Note: the PDK is modified. The flow below ran on ASAP7 with modified .lib files, in which the cells' delays, pin capacitances and power were randomly rescaled. The results are therefore not those of the original ASAP7. The other PDK files (.lef, .gds, wire RC) are unchanged.

[config.mk]
export PLATFORM = asap7
export DESIGN_NAME = issue_scoreboard
export DESIGN_NICKNAME = d
export VERILOG_FILES = /design/src/rtl/issue_scoreboard.sv
export SDC_FILE = /design/constraint.sdc
export NUM_CORES = 1
export LEC_CHECK = 0
export BC_NLDM_LIB_FILES = /design/modified/asap7sc7p5t_AO_RVT_FF_nldm_211120.lib /design/modified/asap7sc7p5t_INVBUF_RVT_FF_nldm_220122.lib /design/modified/asap7sc7p5t_OA_RVT_FF_nldm_211120.lib /design/modified/asap7sc7p5t_SIMPLE_RVT_FF_nldm_211120.lib /design/modified/asap7sc7p5t_SEQ_RVT_FF_nldm_220123.lib
export BUFFER_PORTS_ARGS = -buffer_cell BUFx2_ASAP7_75t_R
export CELL_PAD_IN_SITES_DETAIL_PLACEMENT = 1
export CELL_PAD_IN_SITES_GLOBAL_PLACEMENT = 1
export CORE_MARGIN = 1.2
export CORE_UTILIZATION = 47
export CORNER = BC
export CTS_CLUSTER_DIAMETER = 40
export CTS_CLUSTER_SIZE = 20
export DETAILED_ROUTE_END_ITERATION = 10
export PLACE_DENSITY_LB_ADDON = 0.1
export SYNTH_ARGS = -nofsm -noshare
export SYNTH_HDL_FRONTEND = slang
export SYNTH_SLANG_ARGS = --single-unit
export TNS_END_PERCENT = 50
[constraint.sdc]
# times in ps, capacitances in fF
create_clock -name clk -period 1590 [get_ports clk]
set_input_delay 0 -clock clk [delete_from_list [all_inputs] [get_ports clk]]
set_output_delay 0 -clock clk [all_outputs]
set_load 10 [all_outputs]
[src/rtl/issue_scoreboard.sv]
// Single-entry issue stage: holds one decoded instruction, tracks per-register
// pending-write busy bits, issues when hazards clear, and drains on halt.
module issue_scoreboard #(
  parameter int NUM_REGS = 16,
  parameter int NUM_FU   = 7
) (
  input  logic                 clk,
  input  logic                 rst_n,
  input  logic                 dec_valid,
  output logic                 dec_ready,
  input  logic [1:0][3:0]      dec_readregs,
  input  logic [1:0]           dec_read_ena,
  input  logic [3:0]           dec_writereg,
  input  logic                 dec_write_ena,
  input  logic [7:0]           dec_flags,
  input  logic [3:0]           dec_fuid,
  input  logic                 dec_halt,
  input  logic [NUM_FU-1:0]    fu_ready,
  output logic                 iss_valid,
  output logic [3:0]           iss_fuid,
  output logic [1:0][3:0]      iss_readregs,
  output logic [1:0]           iss_read_ena,
  output logic [3:0]           iss_writereg,
  output logic                 iss_write_ena,
  output logic [7:0]           iss_flags,
  input  logic                 wb_valid,
  input  logic [3:0]           wb_reg,
  output logic [NUM_REGS-1:0]  busy_vec,
  output logic                 halted,
  output logic                 illegal_fu
);

  typedef enum logic [1:0] {RUN, DRAIN, HALTED} state_t;

  localparam logic [4:0] FU_LIMIT = 5'(NUM_FU);

  state_t state_q, state_d;

  logic            hold_v;
  logic [1:0][3:0] hold_rr;
  logic [1:0]      hold_re;
  logic [3:0]      hold_wr;
  logic            hold_we;
  logic [7:0]      hold_flags;
  logic [3:0]      hold_fuid;
  logic            hold_halt;

  logic [NUM_REGS-1:0] busy_q;
  logic [NUM_REGS-1:0] wb_mask;
  logic [NUM_REGS-1:0] set_mask;
  logic [NUM_REGS-1:0] eff_busy;
  logic [15:0]         fu_ready_ext;

  logic fu_legal, src_ok, dst_ok, can_issue, drop, load, halt_done;

  // Zero-extend so any 4-bit fuid indexes safely; legality is checked separately.
  assign fu_ready_ext = 16'(fu_ready);

  always_comb begin
    wb_mask = '0;
    if (wb_valid) wb_mask[wb_reg] = 1'b1;
  end

  // A writeback frees its register for hazard checks in the cycle it arrives.
  assign eff_busy = busy_q & ~wb_mask;

  assign fu_legal  = {1'b0, hold_fuid} < FU_LIMIT;
  assign src_ok    = (!hold_re[0] || !eff_busy[hold_rr[0]]) &&
                     (!hold_re[1] || !eff_busy[hold_rr[1]]);
  assign dst_ok    = !hold_we || !eff_busy[hold_wr];
  assign can_issue = hold_v && (state_q == RUN) && !hold_halt && fu_legal &&
                     fu_ready_ext[hold_fuid] && src_ok && dst_ok;
  assign drop      = hold_v && !fu_legal && (state_q == RUN) && !hold_halt;
  assign dec_ready = (state_q == RUN) && (!hold_v || can_issue || drop);
  assign load      = dec_valid && dec_ready;
  assign halt_done = (state_q == DRAIN) && (eff_busy == '0);

  always_comb begin
    set_mask = '0;
    if (can_issue && hold_we) set_mask[hold_wr] = 1'b1;
  end

  always_comb begin
    state_d = state_q;
    case (state_q)
      RUN:     if (hold_v && hold_halt) state_d = DRAIN;
      DRAIN:   if (eff_busy == '0) state_d = HALTED;
      HALTED:  state_d = HALTED;
      default: state_d = RUN;
    endcase
  end

  always_ff @(posedge clk or negedge rst_n) begin
    if (!rst_n) begin
      state_q    <= RUN;
      busy_q     <= '0;
      illegal_fu <= 1'b0;
    end else begin
      state_q    <= state_d;
      busy_q     <= eff_busy | set_mask;
      illegal_fu <= drop;
    end
  end

  always_ff @(posedge clk or negedge rst_n) begin
    if (!rst_n) begin
      hold_v     <= 1'b0;
      hold_rr    <= '0;
      hold_re    <= '0;
      hold_wr    <= '0;
      hold_we    <= 1'b0;
      hold_flags <= '0;
      hold_fuid  <= '0;
      hold_halt  <= 1'b0;
    end else if (load) begin
      hold_v     <= 1'b1;
      hold_rr    <= dec_readregs;
      hold_re    <= dec_read_ena;
      hold_wr    <= dec_writereg;
      hold_we    <= dec_write_ena;
      hold_flags <= dec_flags;
      hold_fuid  <= dec_fuid;
      hold_halt  <= dec_halt;
    end else if (can_issue || drop || halt_done) begin
      hold_v <= 1'b0;
    end
  end

  assign iss_valid     = can_issue;
  assign iss_fuid      = hold_v ? hold_fuid  : '0;
  assign iss_readregs  = hold_v ? hold_rr    : '0;
  assign iss_read_ena  = hold_v ? hold_re    : '0;
  assign iss_writereg  = hold_v ? hold_wr    : '0;
  assign iss_write_ena = hold_v && hold_we;
  assign iss_flags     = hold_v ? hold_flags : '0;
  assign busy_vec      = busy_q;
  assign halted        = (state_q == HALTED);

endmodule

[asap7_excerpts/config.mk]
# Some lines of asap7/config.mk
# The design's config.mk overrides what is set with ?=.
export DONT_USE_CELLS          = *x1p*_ASAP7* *xp*_ASAP7*
export DONT_USE_CELLS          += SDF* ICG*
export IO_PLACER_H             ?= M4
export IO_PLACER_V             ?= M5
export PLACE_DENSITY ?= 0.60
export MIN_ROUTING_LAYER       ?= M2
export MIN_CLK_ROUTING_LAYER   ?= M4
export MAX_ROUTING_LAYER       ?= M7
[asap7_excerpts/tech.lef]
# Some lines of asap7/lef/asap7_tech_1x_201209.lef
LAYER M2
  TYPE ROUTING ;
  DIRECTION HORIZONTAL ;
  WIDTH 0.018 ;
  PITCH 0.045 0.036 ;
END M2
LAYER M3
  TYPE ROUTING ;
  DIRECTION VERTICAL ;
  PITCH 0.036 ;
  WIDTH 0.018 ;
END M3
LAYER M4
  TYPE ROUTING ;
  DIRECTION HORIZONTAL ;
  PITCH 0.048 ;
  WIDTH 0.024 ;
END M4
LAYER M5
  TYPE ROUTING ;
  DIRECTION VERTICAL ;
  PITCH 0.048 ;
  WIDTH 0.024 ;
END M5
LAYER M6
  TYPE ROUTING ;
  DIRECTION HORIZONTAL ;
  PITCH 0.064 ;
  WIDTH 0.032 ;
END M6
LAYER M7
  TYPE ROUTING ;
  DIRECTION VERTICAL ;
  PITCH 0.064 ;
  WIDTH 0.032 ;
  TYPE ROUTING ;
  DIRECTION VERTICAL ;
END M7
# Some lines of asap7/lef/asap7sc7p5t_28_R_1x_220121a.lef
SITE asap7sc7p5t
  CLASS CORE ;
  SIZE 0.054 BY 0.270 ;
END asap7sc7p5t
[asap7_excerpts/setRC.tcl]
# Some lines of asap7/setRC.tcl
# Resistance in kohm and capacitance in fF, per um of wire. Final timing uses extracted values instead.
set_layer_rc -layer M2 -resistance 4.62311E-02 -capacitance 1.84542E-01
set_layer_rc -layer M3 -resistance 3.63251E-02 -capacitance 1.53955E-01
set_layer_rc -layer M4 -resistance 2.03083E-02 -capacitance 1.89434E-01
set_layer_rc -layer M5 -resistance 1.93005E-02 -capacitance 1.71593E-01
set_layer_rc -layer M6 -resistance 1.18619E-02 -capacitance 1.76146E-01
set_layer_rc -layer M7 -resistance 1.25311E-02 -capacitance 1.47030E-01
set_wire_rc -signal -resistance 3.23151E-02 -capacitance 1.73323E-01
set_wire_rc -clock -resistance 5.13971E-02 -capacitance 1.44549E-01
[asap7_excerpts/modified/cells.lib]
/* modified .lib (not the original values) */
/* Excerpt of the modified library that the flow read. Cells: for some kinds of gate, the type with
   the most instances after synthesis of the first run. It also covers part of the worst setup path
   after layout of the first run. Some of that path's arcs have their delay table, with only the
   index points near the path's slews and loads. The other tables are samples, cut to their first
   index points. Units and nominal conditions, the same in each file, are given once. Everything
   else is left out. */
/* /design/modified/asap7sc7p5t_AO_RVT_FF_nldm_211120.lib (modified) */
library (asap7sc7p5t_AO_RVT_FF_nldm_211120) {
  delay_model : table_lookup;
  capacitive_load_unit (1,ff);
  leakage_power_unit : "1pW";
  time_unit : "1ps";
  voltage_unit : "1V";
  nom_voltage : 0.77;
  lu_table_template (delay_template_7x7_x1) {
    variable_1 : input_net_transition;
    variable_2 : total_output_net_capacitance;
  }
  cell (AO21x1_ASAP7_75t_R) {
    area : 0.08748;
    leakage_power () {
      value : 52.4897;
    }
    pin (Y) {
      direction : output;
      function : "(A1 * A2) + (B)";
      max_capacitance : 46.08;
    }
    pin (A1) {
      direction : input;
      capacitance : 0.861811;
    }
    pin (A2) {
      direction : input;
      capacitance : 0.8815;
    }
    pin (B) {
      direction : input;
      capacitance : 0.881904;
    }
  }
  cell (AO21x2_ASAP7_75t_R) {
    area : 0.10206;
    pin (Y) {
      direction : output;
      function : "(A1 * A2) + (B)";
      max_capacitance : 92.16;
      timing () {
        related_pin : "A2";
        timing_sense : positive_unate;
        timing_type : combinational;
        cell_rise (delay_template_7x7_x1) {
          index_1 ("80, 160");
          index_2 ("1.44, 2.88");
          values ( \
            "44.995, 49.2532", \
            "54.935, 59.5721" \
          );
        }
      }
    }
    pin (A1) {
      direction : input;
      capacitance : 0.861293;
    }
    pin (A2) {
      direction : input;
      capacitance : 0.883426;
    }
    pin (B) {
      direction : input;
      capacitance : 0.883777;
    }
  }
}
/* /design/modified/asap7sc7p5t_INVBUF_RVT_FF_nldm_220122.lib (modified) */
library (asap7sc7p5t_INVBUF_RVT_FF_nldm_211120) {
  lu_table_template (delay_template_7x7_x1) {
    variable_1 : input_net_transition;
    variable_2 : total_output_net_capacitance;
  }
  cell (BUFx2_ASAP7_75t_R) {
    area : 0.0729;
    leakage_power () {
      value : 76.5412;
    }
    pin (Y) {
      direction : output;
      function : "A";
      max_capacitance : 92.16;
    }
    pin (A) {
      direction : input;
      capacitance : 0.559731;
    }
  }
  cell (BUFx3_ASAP7_75t_R) {
    area : 0.08748;
    pin (Y) {
      direction : output;
      function : "A";
      max_capacitance : 92.16;
      timing () {
        related_pin : "A";
        timing_sense : positive_unate;
        timing_type : combinational;
        cell_rise (delay_template_7x7_x1) {
          index_1 ("80, 160, 320");
          index_2 ("11.52, 23.04");
          values ( \
            "60.2724, 78.4062", \
            "71.1404, 89.1517", \
            "84.5097, 102.723" \
          );
        }
      }
    }
    pin (A) {
      direction : input;
      capacitance : 0.672708;
    }
  }
  cell (INVx1_ASAP7_75t_R) {
    area : 0.04374;
    leakage_power () {
      value : 18.2651;
    }
    pin (Y) {
      direction : output;
      function : "!A";
      max_capacitance : 46.08;
      timing () {
        related_pin : "A";
        timing_sense : negative_unate;
        timing_type : combinational;
        cell_rise (delay_template_7x7_x1) {
          index_1 ("80, 160, 320");
          index_2 ("2.88, 5.76, 11.52, 23.04");
          values ( \
            "46.7548, 66.7493, 96.7035, 145.738", \
            "63.2751, 90.5574, 130.567, 190.538", \
            "86.9916, 122.997, 177.699, 257.591" \
          );
        }
      }
    }
    pin (A) {
      direction : input;
      capacitance : 0.827296;
    }
  }
}
/* /design/modified/asap7sc7p5t_OA_RVT_FF_nldm_211120.lib (modified) */
library (asap7sc7p5t_OA_RVT_FF_nldm_211120) {
  lu_table_template (delay_template_7x7_x1) {
    variable_1 : input_net_transition;
    variable_2 : total_output_net_capacitance;
  }
  power_lut_template (power_template_7x7_x1) {
    variable_1 : input_transition_time;
    variable_2 : total_output_net_capacitance;
  }
  cell (OA211x2_ASAP7_75t_R) {
    area : 0.11664;
    leakage_power () {
      value : 84.5999;
    }
    pin (Y) {
      direction : output;
      function : "(A1 * B * C) + (A2 * B * C)";
      max_capacitance : 92.16;
      internal_power () {
        related_pin : "C";
        when : "(!A1 * A2 * B)";
        rise_power (power_template_7x7_x1) {
          index_1 ("5, 10, 20");
          index_2 ("1.44, 2.88, 5.76");
          values ( \
            "0.273314, 0.280459, 0.291456", \
            "0.27078, 0.277683, 0.288775", \
            "0.267634, 0.273466, 0.276867" \
          );
        }
      }
    }
    pin (A1) {
      direction : input;
      capacitance : 0.665634;
    }
    pin (A2) {
      direction : input;
      capacitance : 0.701615;
    }
    pin (B) {
      direction : input;
      capacitance : 0.537531;
    }
    pin (C) {
      direction : input;
      capacitance : 0.550131;
    }
  }
  cell (OAI21x1_ASAP7_75t_R) {
    area : 0.11664;
    pin (Y) {
      direction : output;
      function : "(!A1 * !A2) + (!B)";
      max_capacitance : 46.08;
      timing () {
        related_pin : "A1";
        timing_sense : negative_unate;
        timing_type : combinational;
        cell_rise (delay_template_7x7_x1) {
          index_1 ("80, 160, 320");
          index_2 ("11.52, 23.04");
          values ( \
            "109.104, 163.531", \
            "144.529, 210.846", \
            "192.441, 277.504" \
          );
        }
      }
    }
    pin (A1) {
      direction : input;
      capacitance : 1.52423;
    }
    pin (A2) {
      direction : input;
      capacitance : 1.32707;
    }
    pin (B) {
      direction : input;
      capacitance : 1.69603;
    }
  }
}
/* /design/modified/asap7sc7p5t_SIMPLE_RVT_FF_nldm_211120.lib (modified) */
library (asap7sc7p5t_SIMPLE_RVT_FF_nldm_250407) {
  lu_table_template (delay_template_7x7) {
    variable_1 : input_net_transition;
    variable_2 : total_output_net_capacitance;
  }
  power_lut_template (power_template_7x7) {
    variable_1 : input_transition_time;
    variable_2 : total_output_net_capacitance;
  }
  cell (AND2x2_ASAP7_75t_R) {
    area : 0.08748;
    cell_leakage_power : 57.5754;
    leakage_power () {
      value : 57.5754;
    }
    pin (Y) {
      direction : output;
      function : "(A * B)";
      max_capacitance : 92.16;
    }
    pin (A) {
      direction : input;
      capacitance : 0.627735;
    }
    pin (B) {
      direction : input;
      capacitance : 0.640482;
    }
  }
  cell (AND4x2_ASAP7_75t_R) {
    area : 0.11664;
    pin (Y) {
      direction : output;
      function : "(A * B * C * D)";
      max_capacitance : 92.16;
      timing () {
        related_pin : "A";
        timing_sense : positive_unate;
        timing_type : combinational;
        cell_fall (delay_template_7x7) {
          index_1 ("10, 20, 40");
          index_2 ("23.04, 46.08");
          values ( \
            "79.7528, 133.259", \
            "85.8502, 139.339", \
            "94.7378, 148.262" \
          );
        }
      }
    }
    pin (A) {
      direction : input;
      capacitance : 0.729101;
    }
    pin (B) {
      direction : input;
      capacitance : 0.681143;
    }
    pin (C) {
      direction : input;
      capacitance : 0.678617;
    }
    pin (D) {
      direction : input;
      capacitance : 0.698299;
    }
  }
  cell (NAND2x1_ASAP7_75t_R) {
    area : 0.08748;
    cell_leakage_power : 75.9437;
    leakage_power () {
      value : 75.9437;
    }
    pin (Y) {
      direction : output;
      function : "(!A) + (!B)";
      max_capacitance : 46.08;
      timing () {
        related_pin : "A";
        timing_sense : negative_unate;
        timing_type : combinational;
        cell_rise (delay_template_7x7) {
          index_1 ("5, 10");
          index_2 ("0.72, 1.44, 2.88");
          values ( \
            "13.8813, 17.4654, 24.4322", \
            "16.8152, 20.4207, 27.435" \
          );
        }
      }
    }
    pin (A) {
      direction : input;
      capacitance : 1.29478;
    }
    pin (B) {
      direction : input;
      capacitance : 1.29666;
    }
  }
  cell (NOR2x1_ASAP7_75t_R) {
    area : 0.08748;
    cell_leakage_power : 38.992;
    leakage_power () {
      value : 38.992;
    }
    pin (Y) {
      direction : output;
      function : "(!A * !B)";
      max_capacitance : 46.08;
      timing () {
        related_pin : "A";
        timing_sense : negative_unate;
        timing_type : combinational;
        cell_rise (delay_template_7x7) {
          index_1 ("5, 10, 20");
          index_2 ("0.72, 1.44, 2.88");
          values ( \
            "7.41358, 9.47765, 13.5147", \
            "8.74522, 10.8752, 14.9324", \
            "10.4608, 13.0003, 17.5085" \
          );
        }
      }
      internal_power () {
        related_pin : "B";
        rise_power (power_template_7x7) {
          index_1 ("5, 10");
          index_2 ("0.72, 1.44");
          values ( \
            "0.466222, 0.476996", \
            "0.454242, 0.463178" \
          );
        }
      }
    }
    pin (A) {
      direction : input;
      capacitance : 1.48164;
    }
    pin (B) {
      direction : input;
      capacitance : 1.5017;
    }
  }
  cell (OR4x1_ASAP7_75t_R) {
    area : 0.10206;
    cell_leakage_power : 44.3886;
    leakage_power () {
      value : 44.3886;
    }
    pin (Y) {
      direction : output;
      function : "(A) + (B) + (C) + (D)";
      max_capacitance : 46.08;
      timing () {
        related_pin : "A";
        timing_sense : positive_unate;
        timing_type : combinational;
        cell_rise (delay_template_7x7) {
          index_1 ("5, 10, 20");
          index_2 ("0.72, 1.44, 2.88");
          values ( \
            "16.2113, 19.5584, 25.8358", \
            "18.5276, 21.8788, 28.1745", \
            "21.7205, 25.1385, 31.4879" \
          );
        }
      }
    }
    pin (A) {
      direction : input;
      capacitance : 0.827732;
    }
    pin (B) {
      direction : input;
      capacitance : 0.773193;
    }
    pin (C) {
      direction : input;
      capacitance : 0.771541;
    }
    pin (D) {
      direction : input;
      capacitance : 0.794358;
    }
  }
  cell (TIEHIx1_ASAP7_75t_R) {
    area : 0.04374;
    cell_leakage_power : 0.605392;
    leakage_power () {
      value : 0.605392;
    }
    pin (H) {
      direction : output;
      function : "1";
    }
  }
}
/* /design/modified/asap7sc7p5t_SEQ_RVT_FF_nldm_220123.lib (modified) */
library (asap7sc7p5t_SEQ_RVT_FF_nldm_220123) {
  lu_table_template (delay_template_7x7) {
    variable_1 : input_net_transition;
    variable_2 : total_output_net_capacitance;
  }
  power_lut_template (passive_power_template_7x1) {
    variable_1 : input_transition_time;
  }
  cell (DFFASRHQNx1_ASAP7_75t_R) {
    area : 0.37908;
    leakage_power () {
      value : 190.671;
    }
    pin (QN) {
      direction : output;
      function : "IQN";
      max_capacitance : 46.08;
      timing () {
        related_pin : "CLK";
        timing_sense : non_unate;
        timing_type : rising_edge;
        cell_fall (delay_template_7x7) {
          index_1 ("40, 80");
          index_2 ("11.52, 23.04, 46.08");
          values ( \
            "122.234, 164.396, 245.855", \
            "130.631, 172.816, 254.231" \
          );
        }
      }
    }
    pin (CLK) {
      direction : input;
      capacitance : 0.714476;
      internal_power () {
        when : "(!D * !RESETN * !SETN * !QN)";
        rise_power (passive_power_template_7x1) {
          index_1 ("5, 10");
          values ( \
            "0.45492, 0.448338" \
          );
        }
      }
    }
    pin (D) {
      direction : input;
      capacitance : 0.885269;
    }
    pin (RESETN) {
      direction : input;
      capacitance : 1.14013;
    }
    pin (SETN) {
      direction : input;
      capacitance : 1.65353;
    }
    ff (IQN,IQNN) {
      clear : "!SETN";
      clocked_on : "CLK";
      next_state : "!D";
      preset : "!RESETN";
    }
  }
}
# results with the modified .lib
After elaboration in Yosys (flattened, before gate mapping)
Index checks and enable logic that the tools add are counted.
{"block": "totals", "ff_bits": 48, "input_bits": 43, "out_inout_bits": 47, "wordCells": 89}
{"block": "classes", "n_lt_le_gt_ge": 8, "n_eq_ne": 4, "mux": 24, "n_bitwise": 3, "reduce_logical": 38}
{"operator": "2-to-1 mux 16 bit", "count": 2}
{"operator": "< comparator 4 x 5 -> 1 bit (second input constant)", "count": 5}
{"operator": "logical AND 1 bit", "count": 18}
{"operator": "AND 16 bit", "count": 1}
{"operator": "binary-select mux 1 bit (select 4 bit)", "count": 4}
{"operator": "zero test 16 bit", "count": 1}
{"operator": "2-to-1 mux 8 bit", "count": 2}
{"operator": "inverter 16 bit", "count": 1}
{"operator": "OR 16 bit", "count": 1}
{"operator": "zero test 1 bit", "count": 9}
{"operator": "demux 1 bit (select 4 bit)", "count": 2}
{"operator": ">= comparator 4 x 1 -> 1 bit (second input constant)", "count": 2}
{"operator": "2-to-1 mux 1 bit", "count": 8}
{"operator": "2-to-1 mux 4 bit", "count": 2}
{"operator": "logical OR 1 bit", "count": 7}
{"operator": "2-to-1 mux 2 bit", "count": 3}
{"operator": "case mux 2 bit (3 select lines)", "count": 1}
{"operator": "< comparator 4 x 3 -> 1 bit (second input constant)", "count": 1}
{"operator": "!= test 2 x 1 -> 1 bit (second input constant)", "count": 2}
{"operator": "equality test 2 x 1 -> 1 bit (second input constant)", "count": 1}
{"operator": "equality test 2 bit (second input constant)", "count": 1}
{"operator": "zero test 2 bit", "count": 1}
{"operator": "AND reduction 2 bit", "count": 1}
{"operator": "nonzero test 2 bit", "count": 1}

Logic depth before layout (Yosys ltp)
Gate-level depths: netlist of the first run.
{"block": "logic_depth", "ltp_word": 19, "depth_mapped": 12, "ltp_nobuf": 8}

Worst setup path before layout of the first run
Ideal clock, no wire load.
{"block": "synth_path", "path_type": "flip-flop to flip-flop", "startpoint": "register busy_q[1], in the netlist busy_vec[1]", "endpoint": "register hold_wr[0]", "setup_ps": 11.0, "arrival_time_ps": 544.6, "required_time_ps": 1579.0, "path_slack_ps": 1034.4, "path_stages_with_launch": 11, "path_buffers": 2, "period_less_slack_ps": 555.6, "cell_sequence": "DFFASRHQNx1 INVx1 OA31x2 AOI221x1 OA33x2 OA211x2 AND4x1 BUFx6f BUFx3 OA211x2 AO21x2"}
{"block": "synth_via", "elab_chain_len": 12, "elab_cells_between_ends": 20, "cone_classes": "mux (6); bitwise (1); reduce/logical (13)"}
{"element": "from (decl)", "line_no": "48", "text": "logic [NUM_REGS-1:0] busy_q;"}
{"element": "from (signal assigned)", "line_no": "100", "text": "busy_q <= eff_busy | set_mask;"}
{"element": "AND 16 bit *", "line_no": "65", "text": "assign eff_busy = busy_q & ~wb_mask;"}
{"element": "binary-select mux 1 bit (select 4 bit), on equally long branches", "line_no": "68, 69"}
{"element": "2-to-1 mux 1 bit, on equally long branches", "line_no": "68, 69"}
{"element": "zero test 1 bit, on equally long branches", "line_no": "68, 69"}
{"element": "logical OR 1 bit, on equally long branches", "line_no": "68, 69"}
{"element": "logical AND 1 bit", "line_no": "68", "text": "assign src_ok = (!hold_re[0] || !eff_busy[hold_rr[0]]) &&"}
{"element": "logical AND 1 bit", "line_no": "72", "text": "fu_ready_ext[hold_fuid] && src_ok && dst_ok;"}
{"element": "logical AND 1 bit *", "line_no": "72"}
{"element": "net iss_valid", "line_no": "19", "text": "output logic iss_valid,"}
{"element": "logical OR 1 bit * (2 in series)", "line_no": "74", "text": "assign dec_ready = (state_q == RUN) && (!hold_v || can_issue || drop);"}
{"element": "logical AND 1 bit *", "line_no": "74"}
{"element": "logical AND 1 bit *", "line_no": "75", "text": "assign load = dec_valid && dec_ready;"}
{"element": "to (signal assigned)", "line_no": "119", "text": "hold_wr <= dec_writereg;"}
{"element": "to (decl)", "line_no": "42", "text": "logic [3:0] hold_wr;"}
The timed path passes the listed nets; every way through them passes the cells marked *. The select of a mux whose other input is x is not followed.
A chain may end at the register's enable or synchronous reset.

Final worst setup path of the first run
{"block": "layout_path", "startpoint": "register hold_wr[1]", "endpoint": "register hold_wr[0]"}
{"block": "layout_via", "elab_chain_len": 9}
{"element": "binary-select mux 1 bit (select 4 bit)", "line_no": "70", "text": "assign dst_ok = !hold_we || !eff_busy[hold_wr];"}
{"element": "2-to-1 mux 1 bit (implied by the code)", "line_no": "70"}
{"element": "zero test 1 bit", "line_no": "70"}
{"element": "logical OR 1 bit", "line_no": "70"}
{"element": "logical AND 1 bit", "line_no": "72"}
{"element": "logical OR 1 bit (2 in series)", "line_no": "74"}
{"element": "logical AND 1 bit", "line_no": "74"}
{"element": "logical AND 1 bit", "line_no": "75"}
No other way between the ends. The select of a mux whose other input is x is not followed.

Cells and area after synthesis of the first run, for the excerpt's cell types
{"lib_cell": "INVx1", "count": 54, "total_area_um2": 2.362}
{"lib_cell": "DFFASRHQNx1", "count": 48, "total_area_um2": 18.196}
{"lib_cell": "NOR2x1", "count": 46, "total_area_um2": 4.024}
{"lib_cell": "OA211x2", "count": 32, "total_area_um2": 3.732}
{"lib_cell": "AO21x1", "count": 30, "total_area_um2": 2.624}
{"lib_cell": "BUFx2", "count": 28, "total_area_um2": 2.041}
{"lib_cell": "AND2x2", "count": 20, "total_area_um2": 1.750}
{"lib_cell": "NAND2x1", "count": 16, "total_area_um2": 1.400}
{"lib_cell": "AO21x2", "count": 9, "total_area_um2": 0.919}
{"lib_cell": "OR4x1", "count": 8, "total_area_um2": 0.816}
{"lib_cell": "BUFx3", "count": 6, "total_area_um2": 0.525}
{"lib_cell": "OAI21x1", "count": 4, "total_area_um2": 0.467}
{"lib_cell": "TIEHIx1", "count": 1, "total_area_um2": 0.044}
{"lib_cell": "types not in the excerpt (24)", "count": 93, "total_area_um2": 12.437}
{"lib_cell": "all cells", "count": 395, "total_area_um2": 51.336}

Cell delays on the worst setup path of the routed design of the first run
Loads are pin plus wire capacitance. Wire resistance can move a delay away from a plain table lookup.
{"block": "layout_launch", "path_type": "flip-flop to flip-flop", "launch_clock_arrival_ps": 86.2}
{"lib_cell": "DFFASRHQNx1", "pins": "CLK -> QN", "edge_in_out": "rise -> fall", "wire_delay_in_ps": 0.0, "in_slew_ps": 75.8, "load_cap_fF": 21.21, "arc_delay_ps": 163.6}
{"lib_cell": "INVx1", "pins": "A -> Y", "edge_in_out": "fall -> rise", "wire_delay_in_ps": 2.7, "in_slew_ps": 182.3, "load_cap_fF": 5.95, "arc_delay_ps": 96.4}
{"lib_cell": "AOI221x1", "pins": "A1 -> Y", "edge_in_out": "rise -> fall", "wire_delay_in_ps": 0.2, "in_slew_ps": 121.2, "load_cap_fF": 0.91, "arc_delay_ps": 56.1}
{"lib_cell": "OA33x2", "pins": "A1 -> Y", "edge_in_out": "fall -> fall", "wire_delay_in_ps": 0.1, "in_slew_ps": 63.1, "load_cap_fF": 0.76, "arc_delay_ps": 68.2}
{"lib_cell": "OA211x2", "pins": "B -> Y", "edge_in_out": "fall -> fall", "wire_delay_in_ps": 0.1, "in_slew_ps": 21.1, "load_cap_fF": 0.94, "arc_delay_ps": 54.8}
{"lib_cell": "AND4x2", "pins": "A -> Y", "edge_in_out": "fall -> fall", "wire_delay_in_ps": 0.1, "in_slew_ps": 18.1, "load_cap_fF": 31.72, "arc_delay_ps": 99.6}
{"lib_cell": "OAI21x1", "pins": "A1 -> Y", "edge_in_out": "fall -> rise", "wire_delay_in_ps": 9.6, "in_slew_ps": 178.9, "load_cap_fF": 13.15, "arc_delay_ps": 159.2}
{"lib_cell": "BUFx3", "pins": "A -> Y", "edge_in_out": "rise -> rise", "wire_delay_in_ps": 0.9, "in_slew_ps": 214.6, "load_cap_fF": 19.23, "arc_delay_ps": 85.4}
{"lib_cell": "AO21x2", "pins": "A2 -> Y", "edge_in_out": "rise -> rise", "wire_delay_in_ps": 4.8, "in_slew_ps": 82.8, "load_cap_fF": 0.96, "arc_delay_ps": 43.9}
{"block": "layout_capture", "arrival_time_ps": 931.9, "required_time_ps": 1659.1, "path_slack_ps": 727.2}

# results with the modified .lib
==> results of run 1 <==
critical path, delay by kind of cell, from the launching register on:
family                 cells  cell delay, ps
DFF                        1             164
buffers and inverters      2             182
and+or+nand+nor            1             100
AOI/OAI and AO/OA          5             382
synth_stat cells, types with 5 or more instances:
master        n
INVx1        54
DFFASRHQNx1  48
NOR2x1       46
OA211x2      32
AO21x1       30
BUFx2        28
AND2x2       20
NAND2x1      16
AO32x1       13
AO221x1      11
AND4x1        9
AO21x2        9
OR4x1         8
AOI221x1      7
OR2x2         7
BUFx3         6
OR3x1         5
OR5x1         5
stage by stage:
stage / worst slack (ps) / hold WS, ps
6_report: 727 / 5.32
5_1_grt: 706 / 6.85
4_1_cts: 740 / 5.05
3_5_place_dp: 758 / 12.1
3_3_place_gp: 767 / 12.2
2_1_floorplan: 1034 / -25.7
per-layer routing:
layer / routed length [um] / up-vias / part of all wire (%) / GRT usage (%)
M1: - / 1687 / - / -
M2: 516 / 2502 / 35 / 23.4
M3: 757 / 314 / 52 / 23.5
M4: 139 / 57 / 9.5 / 3.01
M5: 49 / 0 / 3.3 / 2.78
M6: 0 / 0 / 0 / 0
M7: 0 / - / 0 / 0
sequential cells by signal, summed over array words and instances (netlist names):
| signal | count |
|---|---|
| hold_we | 1 |
| hold_rr | 8 |
| hold_v | 1 |
| busy_vec | 16 |
| state_q | 2 |
| hold_flags | 8 |
| hold_halt | 1 |
| hold_re | 2 |
| illegal_fu | 1 |
| hold_wr | 4 |
| hold_fuid | 4 |
power by group:
| part | leakage, nW | total [mW] | switching (mW) | internal (mW) |
|---|---|---|---|---|
| clock | 0.301 | 0.0290 | 0.0213 | 0.00769 |
| sequential | 5.24 | 0.130 | 0.0373 | 0.0922 |
| combinational | 19.6 | 0.255 | 0.161 | 0.0944 |
worst paths after layout:
check                      cells past startpoint      endpoint  slack (ps)       start
max                                            8    hold_wr[0]         727  hold_wr[1]
min                                            5  busy_vec[13]           5       rst_n
max reg2reg                                    8    hold_wr[0]         727  hold_wr[1]
min reg2reg                                    2    state_q[0]          92  state_q[1]
max in group asynchronous                      5        hold_v        1526       rst_n
min in group clk                               4  busy_vec[14]          13    wb_valid
final cells by class:
type	count	share of cell area, %
tap	76	3.45
multi-input combinational	250	42.2
clock inverter	3	0.409
inverter	56	3.86
timing repair buffer	156	17.8
sequential	48	28.4
tie	48	3.27
clock buffer	5	0.568
logic make-up (layout without fill, tap and decap cells):
family | after synthesis | after routing | synth area share, %
buf+inv | 96 | 220 | 11.7
flops | 48 | 48 | 35.4
simple gates | 127 | 127 | 22.9
compound gates | 123 | 123 | 29.9
other cells | 1 | 48 | 0.0852
==> impl_metrics.py, run 1 <==
metrics = {
    "run_status": {
        "outcome": "complete, no violations",
    },
    "sta": {
        "tightest_slew_ps": 216,
        "finalClockSkew_ps": 10.6,
        "fmax_mhz": 1160,
        "hold_viol_final": 0,
        "post-route-period-util_pct": 54.3,
        "setup_tns_ps": 0,
        "min_period_ps": 863,
        "maxSlewHeadroom_pct": 32.6,
        "setup_viol": 0,
        "report.final.slew_viol_count": 0,
        "rsz0062_at_grt": "false",
    },
    "synth": {
        "yosysUniqueCellTypes": 37,
        "post_synth.cell_area_avg_um2": 0.130,
        "yosysWarnings": 1,
        "syn_area_um2": 51.3,
        "seq_area_frac_synth_pct": 35.4,
        "synth_ff_type": "DFFASRHQNx1",
        "synth_top_area_share_pct": 35.4,
        "post-synth-top-area-cell": "DFFASRHQNx1",
        "async_reset_ff_share_pct": 100,
        "synthCells": 395,
        "synth_area_leaders": "DFFASRHQNx1 (35%), NOR2x1 (7.8%), OA211x2 (7.3%), AO21x1 (5.1%), INVx1 (4.6%)",
        "synth-seq-cells": 48,
    },
    "clocking": {
        "cts.sinks": 48,
        "cts_hold_buf": 63,
        "cts_buffers": 5,
        "cts_root_buffer": "BUFx2",
        "cts_buffer_depth": 2,
        "tritoncts": "done",
        "cts_resized": 0,
        "clock_latency_ps": 89,
        "htreeDepth": 2,
        "postCtsSetupBuffers": 0,
        "clkSlewWorstSetupHoldPaths_ps": 80,
    },
    "layout": {
        "design_area_um2": 64.2,
        "mostFrequentLayoutCell": "BUFx2",
        "fin_nets": 608,
        "syn_to_final_growth_pct": 25.0,
        "drive_gt1_share_pct": 43.6,
        "final_core_util_pct": 60.3,
        "fill_cells": 866,
        "multi_input_area_um2": 27.1,
        "instances_no_fill": 642,
        "layout_common_cells": "BUFx2 (156), INVx1 (54), DFFASRHQNx1 (48), TIEHIx1 (48), NOR2x1 (46)",
        "regArea_um2": 18.2,
        "diodes": 0,
    },
    "global_route": {
        "gr-total-overflow": 0,
        "grt_usage_pct": 10.9,
        "grt_pass1_vias": 4385,
        "grt_pass1_wl_um": 2300,
        "grt_max_degree": 38,
    },
    "placed_design": {
        "placed_area_um2": 58.9,
        "portBuffers": 89,
        "dp_hpwl_um": 1030,
        "dp.cells": 571,
        "place.gp.congestion": 0.612,
    },
    "routing": {
        "drc": 0,
        "drtIter0Drc": 92,
        "drt-vias-per-instance": 7.10,
        "drt_wl_total_um": 1460,
        "wl_per_cell_um": 2.28,
        "vias": 4560,
        "dr.pass1.iters": 4,
        "drtAntennaViolNets": 0,
    },
    "min_path": {
        "holdCritPathClass": "primary input to async pin",
    },
    "power": {
        "p_per_area_nw_per_um2": 6450,
        "ir_drop_uv": 1750,
        "fin_total_pwr_mw": 0.414,
        "power.leakage_nw": 25.2,
    },
    "setup_path": {
        "crit_required_ps": 1659,
        "critPathMaxFanout": 37,
        "crit_path_end_kind": "flip-flop",
        "slowest_stage": "DFFASRHQNx1",
        "path_class": "flip-flop to flip-flop",
        "cp_slowest_stage_delay_ps": 164,
        "worstPathCellList": "INVx1 -> AOI221x1 -> OA33x2 -> OA211x2 -> AND4x2 -> OAI21x1 -> BUFx3 -> AO21x2",
        "crit_path_start_kind": "flip-flop",
        "arrival_ps": 932,
    },
    "floorplanning": {
        "io_pins": 90,
        "rows": 38,
        "start_util_pct": 48.3,
        "die_h_um": 12.9,
        "die-width_um": 12.9,
        "dieArea_um2": 165,
        "design.core.area_um2": 106,
    },
    "flow_run": {
        "maxCapViolCount": 0,
    },
}
Note: power is estimated with default switching activity, not from simulation.
==> inputs of run 2 (changes only) <==
--- a/config.mk
+++ b/config.mk
@@ -10,7 +10,7 @@
 export CELL_PAD_IN_SITES_DETAIL_PLACEMENT = 1
 export CELL_PAD_IN_SITES_GLOBAL_PLACEMENT = 1
 export CORE_MARGIN = 1.2
-export CORE_UTILIZATION = 47
+export CORE_UTILIZATION = 43
 export CORNER = BC
 export CTS_CLUSTER_DIAMETER = 40
 export CTS_CLUSTER_SIZE = 20
==> constraint.sdc (replaced) <==
# times in ps, capacitances in fF
create_clock -name clk -period 810 [get_ports clk]
set_input_delay 0 -clock clk [delete_from_list [all_inputs] [get_ports clk]]
set_output_delay 0 -clock clk [all_outputs]
set_load 10 [all_outputs]
# results with the modified .lib
==> impl_metrics.py, run 2 (synthesis gave the netlist of run 1 again) <==
metrics = {
    "sta": {
        "fmax_mhz": 1380,
        "min_period_ps": 724,
        "hold_viol_final": 0,
        "post-route-period-util_pct": 89.3,
        "whs_ps": 2.52,
        "report.final.slew_viol_count": 0,
        "maxSlewHeadroom_pct": 19.6,
        "finalClockSkew_ps": 8.13,
        "setup_viol": 0,
        "tightest_slew_ps": 257,
        "rsz0062_at_grt": "false",
        "setup_tns_ps": 0,
        "worst_slack_ps": 86.4,
    },
    "floorplanning": {
        "die_h_um": 13.3,
        "die-width_um": 13.3,
        "dieArea_um2": 178,
        "start_util_pct": 44.9,
        "io_pins": 90,
        "rows": 39,
        "design.core.area_um2": 114,
    },
    "routing": {
        "drtAntennaViolNets": 0,
        "drt_wl_total_um": 1460,
        "dr.pass1.iters": 6,
        "vias": 4552,
        "wl_per_cell_um": 2.30,
        "drtIter0Drc": 122,
        "drt-vias-per-instance": 7.16,
        "drc": 0,
    },
    "setup_path": {
        "r2r_cells": 8,
        "cp_slowest_stage_delay_ps": 119,
        "slowest_stage": "DFFASRHQNx1",
        "path_class": "flip-flop to output port",
        "arrival_ps": 724,
        "crit_required_ps": 810,
        "startpoint": "hold_wr[0]",
        "worstPathCellList": "INVx1 -> OA221x2 -> OA33x2 -> OA211x2 -> AND4x2 -> BUFx3 -> OR2x2 -> AND2x2 -> BUFx2",
        "r2r_start": "hold_wr[0]",
        "crit_path_start_kind": "flip-flop",
        "crit_path_end_kind": "output port",
        "critPathMaxFanout": 36,
    },
    "clocking": {
        "postCtsSetupBuffers": 0,
        "cts.sinks": 48,
        "clock_latency_ps": 88,
        "htreeDepth": 2,
        "tritoncts": "done",
        "cts_hold_buf": 42,
        "cts_resized": 0,
        "cts_buffer_depth": 2,
        "cts_buffers": 5,
        "clkSlewWorstSetupHoldPaths_ps": 49,
        "cts_root_buffer": "BUFx4",
    },
    "placed_design": {
        "portBuffers": 89,
        "place.gp.congestion": 0.611,
        "dp_slack_ps": 190,
        "dp_hpwl_um": 1060,
    },
    "layout": {
        "layout_common_cells": "BUFx2 (140), INVx1 (54), DFFASRHQNx1 (48), TIEHIx1 (48), NOR2x1 (46)",
        "fill_cells": 898,
        "largest_reg_flops": 16,
        "diodes": 0,
        "mostFrequentLayoutCell": "BUFx2",
        "syn_to_final_growth_pct": 24.8,
        "fin_nets": 600,
        "drive_gt1_share_pct": 42.8,
    },
    "run_status": {
        "outcome": "complete, no violations",
    },
    "global_route": {
        "grt_max_degree": 48,
        "grt_pass1_vias": 4317,
        "gr-total-overflow": 0,
        "grt_usage_pct": 9.77,
        "grt_pass1_wl_um": 2250,
    },
    "power": {
        "ir_drop_uv": 4430,
        "p_per_area_nw_per_um2": 12900,
        "power.leakage_nw": 25.4,
    },
    "min_path": {
        "holdCritPathClass": "primary input to flip-flop",
        "worstHoldStart": "dec_readregs[2]",
        "min_path_cells": 4,
    },
    "flow_run": {
        "maxCapViolCount": 0,
    },
}
==> run 2: changes by cell type in the layout (fill, tap and decap cells not counted) <==
cell,before,now
BUFx2,156,140
BUFx12,0,1
INVx4,3,1
BUFx3,5,7
BUFx6f,0,1
BUFx4,0,5
INVx5,0,1
==> run 2: where the power goes <==
part / internal [mW] / switching (mW)
clock network: 0.0327 / 0.0413
logic: 0.187 / 0.327
registers: 0.179 / 0.0623
total: 0.399 / 0.430
==> run 2: layout make-up <==
class                      count  area (um2)  area share, %
sequential                    48        18.2           28.4
clock buffer                   6       0.744           1.16
timing repair buffer         148        11.0           17.1
multi-input combinational    250        27.1           42.3
tap                           78        2.27           3.55
inverter                      56        2.48           3.87
tie                           48        2.10           3.28
clock inverter                 2       0.190          0.296
==> run 2: layer usage <==
metal  vias to the layer above  routed length (um)  GRT usage [%]
M1                        1671                   -              -
M7                           -                   0              0
M5                           0                  51           2.85
M4                          60                 172           3.19
M6                           0                   0              0
M3                         364                 711           19.5
M2                        2457                 525           22.2
==> run 2: final timing paths <==
| check | end | slack, ps |
|---|---|---|
| setup / recovery | dec_ready | 86 |
| setup reg to reg | busy_vec[6] | 167 |
| min in group asynchronous | illegal_fu | 24 |
| hold / removal | hold_rr[2] | 3 |
| max in group asynchronous | busy_vec[11] | 667 |
| hold reg to reg | illegal_fu | 91 |
==> run 2: worst max-delay path, delay by kind of cell (launching register included) <==
family,cells,cell delay [ps]
simple gates,3,125
flops,1,119
compound gates,3,183
buf+inv,3,193
==> run 2: metrics by stage <==
step / cell area [um2] / instances / power, mW / util (%)
after floorplan: 53.4 / 442 / 0.682 / -
after global routing: 64.0 / 636 / 0.854 / 56.0
final: 64.0 / 636 / 0.829 / 56.0
after detailed placement: 59.3 / 576 / 0.751 / 51.9
after global placement: 59.3 / 576 / 0.746 / 51.9
after CTS: 63.3 / 626 / 0.828 / 55.4
==> inputs of run 3 (changes only) <==
==> config.mk (replaced) <==
export PLATFORM = asap7
export DESIGN_NAME = issue_scoreboard
export DESIGN_NICKNAME = d
export VERILOG_FILES = /design/src/rtl/issue_scoreboard.sv
export SDC_FILE = /design/constraint.sdc
export NUM_CORES = 1
export LEC_CHECK = 0
export ABC_AREA = 1
export BC_NLDM_LIB_FILES = /design/modified/asap7sc7p5t_AO_RVT_FF_nldm_211120.lib /design/modified/asap7sc7p5t_INVBUF_RVT_FF_nldm_220122.lib /design/modified/asap7sc7p5t_OA_RVT_FF_nldm_211120.lib /design/modified/asap7sc7p5t_SIMPLE_RVT_FF_nldm_211120.lib /design/modified/asap7sc7p5t_SEQ_RVT_FF_nldm_220123.lib
export BUFFER_PORTS_ARGS = -buffer_cell BUFx2_ASAP7_75t_R
export CORE_MARGIN = 1.2
export CORE_UTILIZATION = 57
export CORNER = BC
export CTS_CLUSTER_DIAMETER = 40
export CTS_CLUSTER_SIZE = 20
export DETAILED_ROUTE_END_ITERATION = 10
export PLACE_DENSITY = 0.83
export SYNTH_ARGS = -nofsm -noshare
export SYNTH_HDL_FRONTEND = slang
export SYNTH_SLANG_ARGS = --single-unit
export TNS_END_PERCENT = 50
# results with the modified .lib
==> impl_metrics.py, run 3 <==
metrics = {
    "floorplanning": {
        "io_pins": 90,
        "die_h_um": 12.6,
        "rows": 37,
        "start_util_pct": 58.6,
        "design.core.area_um2": 101,
        "dieArea_um2": 159,
        "die-width_um": 12.6,
    },
    "routing": {
        "drtIter0Drc": 102,
        "drt_wl_total_um": 1450,
        "wl_per_cell_um": 1.86,
        "dr.pass1.iters": 4,
        "drt-vias-per-instance": 6.26,
        "vias": 4885,
        "drc": 0,
        "drtAntennaViolNets": 0,
    },
    "placed_design": {
        "dp.cells": 653,
        "dp_hpwl_um": 952,
        "portBuffers": 89,
        "dp_slack_ps": 145,
        "place.gp.congestion": 0.582,
        "placed_area_um2": 67.9,
    },
    "synth": {
        "yosysWarnings": 1,
        "async_reset_ff_share_pct": 100,
        "synth-seq-cells": 48,
        "post_synth.cell_area_avg_um2": 0.127,
        "syn_area_um2": 59.4,
        "synthCells": 467,
        "synth_compound_area_share_pct": 6.18,
        "synthXorXnorAreaFrac_pct": 0,
        "synth_top_area_share_pct": 30.6,
        "synth_area_leaders": "DFFASRHQNx1 (31%), NOR2x1 (27%), NOR3x1 (22%), INVx1 (4.3%), AO21x1 (2.8%)",
        "yosysUniqueCellTypes": 22,
        "synth_comb_area_leader": "simple AND/OR/NAND/NOR gates",
        "synth_most_common_cell": "NOR2x1",
        "synth_ff_type": "DFFASRHQNx1",
        "yosys.area_share.simple_pct": 53.6,
        "synth_commonest_cells": "NOR2x1 (181), NOR3x1 (81), INVx1 (59)",
        "seq_area_frac_synth_pct": 30.6,
        "synth_adder_area_share_pct": 0,
        "post-synth-top-area-cell": "DFFASRHQNx1",
    },
    "clocking": {
        "htreeDepth": 2,
        "cts_root_buffer": "BUFx2",
        "clkSlewWorstSetupHoldPaths_ps": 77,
        "cts.sinks": 48,
        "cts_buffer_depth": 2,
        "clock_latency_ps": 86,
        "tritoncts": "done",
        "cts_buffers": 5,
    },
    "setup_path": {
        "rr_endpoint": "hold_rr[6]",
        "crit_family": "buffers and inverters",
        "cp_slowest_stage_delay_ps": 143,
        "r2r_cells": 14,
        "critPathMaxFanout": 13,
        "arrival_ps": 788,
        "worstPathCellList": "INVx1 -> OAI21x1 -> NOR2x1 -> NOR3x1 -> NOR3x1 -> NOR2x1 -> NOR2x1 -> NOR3x2 -> OAI21x1 -> BUFx6f -> INVx1 -> BUFx2",
        "cp.depth": 12,
        "slowest_stage": "DFFASRHQNx1",
        "crit_path_start_kind": "flip-flop",
        "crit_path_end_kind": "output port",
        "crit_required_ps": 810,
        "r2r_start": "hold_rr[0]",
        "crit_top_cell": "NOR2x1",
        "cp_num_buf_inv": 4,
        "worst-r2r-setup-slack_ps": 73,
        "path_class": "flip-flop to output port",
    },
    "sta": {
        "setup_viol": 0,
        "min_period_ps": 788,
        "finalClockSkew_ps": 9.22,
        "post-route-period-util_pct": 97.3,
        "tightest_slew_ps": 284,
        "hold_viol_final": 5,
        "whs_ps": -5.53,
        "setup_tns_ps": 0,
        "maxSlewHeadroom_pct": 11.4,
        "worst_slack_ps": 21.6,
        "report.final.slew_viol_count": 0,
        "rsz0062_at_grt": "false",
        "fmax_mhz": 1270,
    },
    "global_route": {
        "grt_max_degree": 49,
        "gr-total-overflow": 0,
        "grt_pass1_vias": 4916,
        "grt_pass1_wl_um": 2350,
        "grt_usage_pct": 11.1,
    },
    "run_status": {
        "outcome": "finished, violations left",
        "violations": "negative hold slack",
    },
    "layout": {
        "largest_reg_flops": 16,
        "drive_gt1_share_pct": 34.7,
        "multi_input_area_um2": 35.6,
        "mostFrequentLayoutCell": "BUFx2",
        "fill_cells": 457,
        "diodes": 0,
        "instances_no_fill": 780,
        "fin_nets": 748,
        "syn_to_final_growth_pct": 30.2,
        "regArea_um2": 18.2,
        "layout_common_cells": "BUFx2 (213), NOR2x1 (181), NOR3x1 (80), INVx1 (57)",
        "design_area_um2": 77.4,
    },
    "power": {
        "p_per_area_nw_per_um2": 12400,
        "ir_drop_uv": 3660,
        "power.leakage_nw": 31.5,
    },
    "flow_run": {
        "maxCapViolCount": 0,
    },
    "min_path": {
        "holdCritPathClass": "primary input to async pin",
    },
}
==> run 3: kinds of logic (layout without fill, tap and decap cells) <==
family	after synthesis	count (layout)
buffers and inverters	92	284
AND/OR/NAND/NOR	289	289
flip-flops	48	48
AO/OA/AOI/OAI	37	37
other	1	48
==> run 3: repair_timing <==
action,4_1_cts,5_1_grt
setup buffers,0,0
hold buffers,119,0
gates resized for setup,0,1
endpoints found under the setup margin,0,1
endpoints found under the hold margin,84,0
==> run 3: through the flow <==
stage	total power, mW	util [%]
CTS	0.948	76.3
global route	0.981	76.3
global placement	0.825	67.0
floorplan	0.752	-
finish	0.957	76.3
detailed placement	0.830	67.0
==> run 3: power by group <==
group          internal [mW]  switching [mW]  total [mW]
clock                 0.0258          0.0403      0.0661
combinational          0.206           0.428       0.634
sequential             0.186          0.0718       0.257
==> run 3: worst min-delay path: stages <==
cell	delay [ps]
BUFx2	17
BUFx2	22
BUFx2	22
BUFx3	89
==> run 3: how the worst max path moves through the flow <==
stage / start / endpoint / slack [ps]
final: hold_rr[0] / dec_ready / 22
after global routing: hold_rr[0] / dec_ready / 1
after CTS: hold_rr[0] / dec_ready / 36
after detailed placement: hold_rr[0] / dec_ready / 145
after global placement: hold_rr[0] / dec_ready / 154
after floorplan: hold_wr[1] / dec_ready / 272
==> run 3: cell type report <==
| type | count | share of cell area, % |
|---|---|---|
| clock inverter | 2 | 0.245 |
| clock buffer | 6 | 0.772 |
| tap | 74 | 2.79 |
| sequential | 48 | 23.5 |
| tie | 48 | 2.71 |
| multi-input combinational | 326 | 46.1 |
| timing repair buffer | 213 | 20.2 |
| inverter | 63 | 3.67 |
==> run 3: routing by layer <==
metal | wire length [um] | up-vias | global-route usage [%]
M2 | 465 | 2619 | 22.4
M6 | 0 | 0 | 0
M5 | 46 | 0 | 2.63
M1 | - | 1867 | -
M3 | 785 | 341 | 25.3
M7 | 0 | - | 0
M4 | 153 | 58 | 3.09
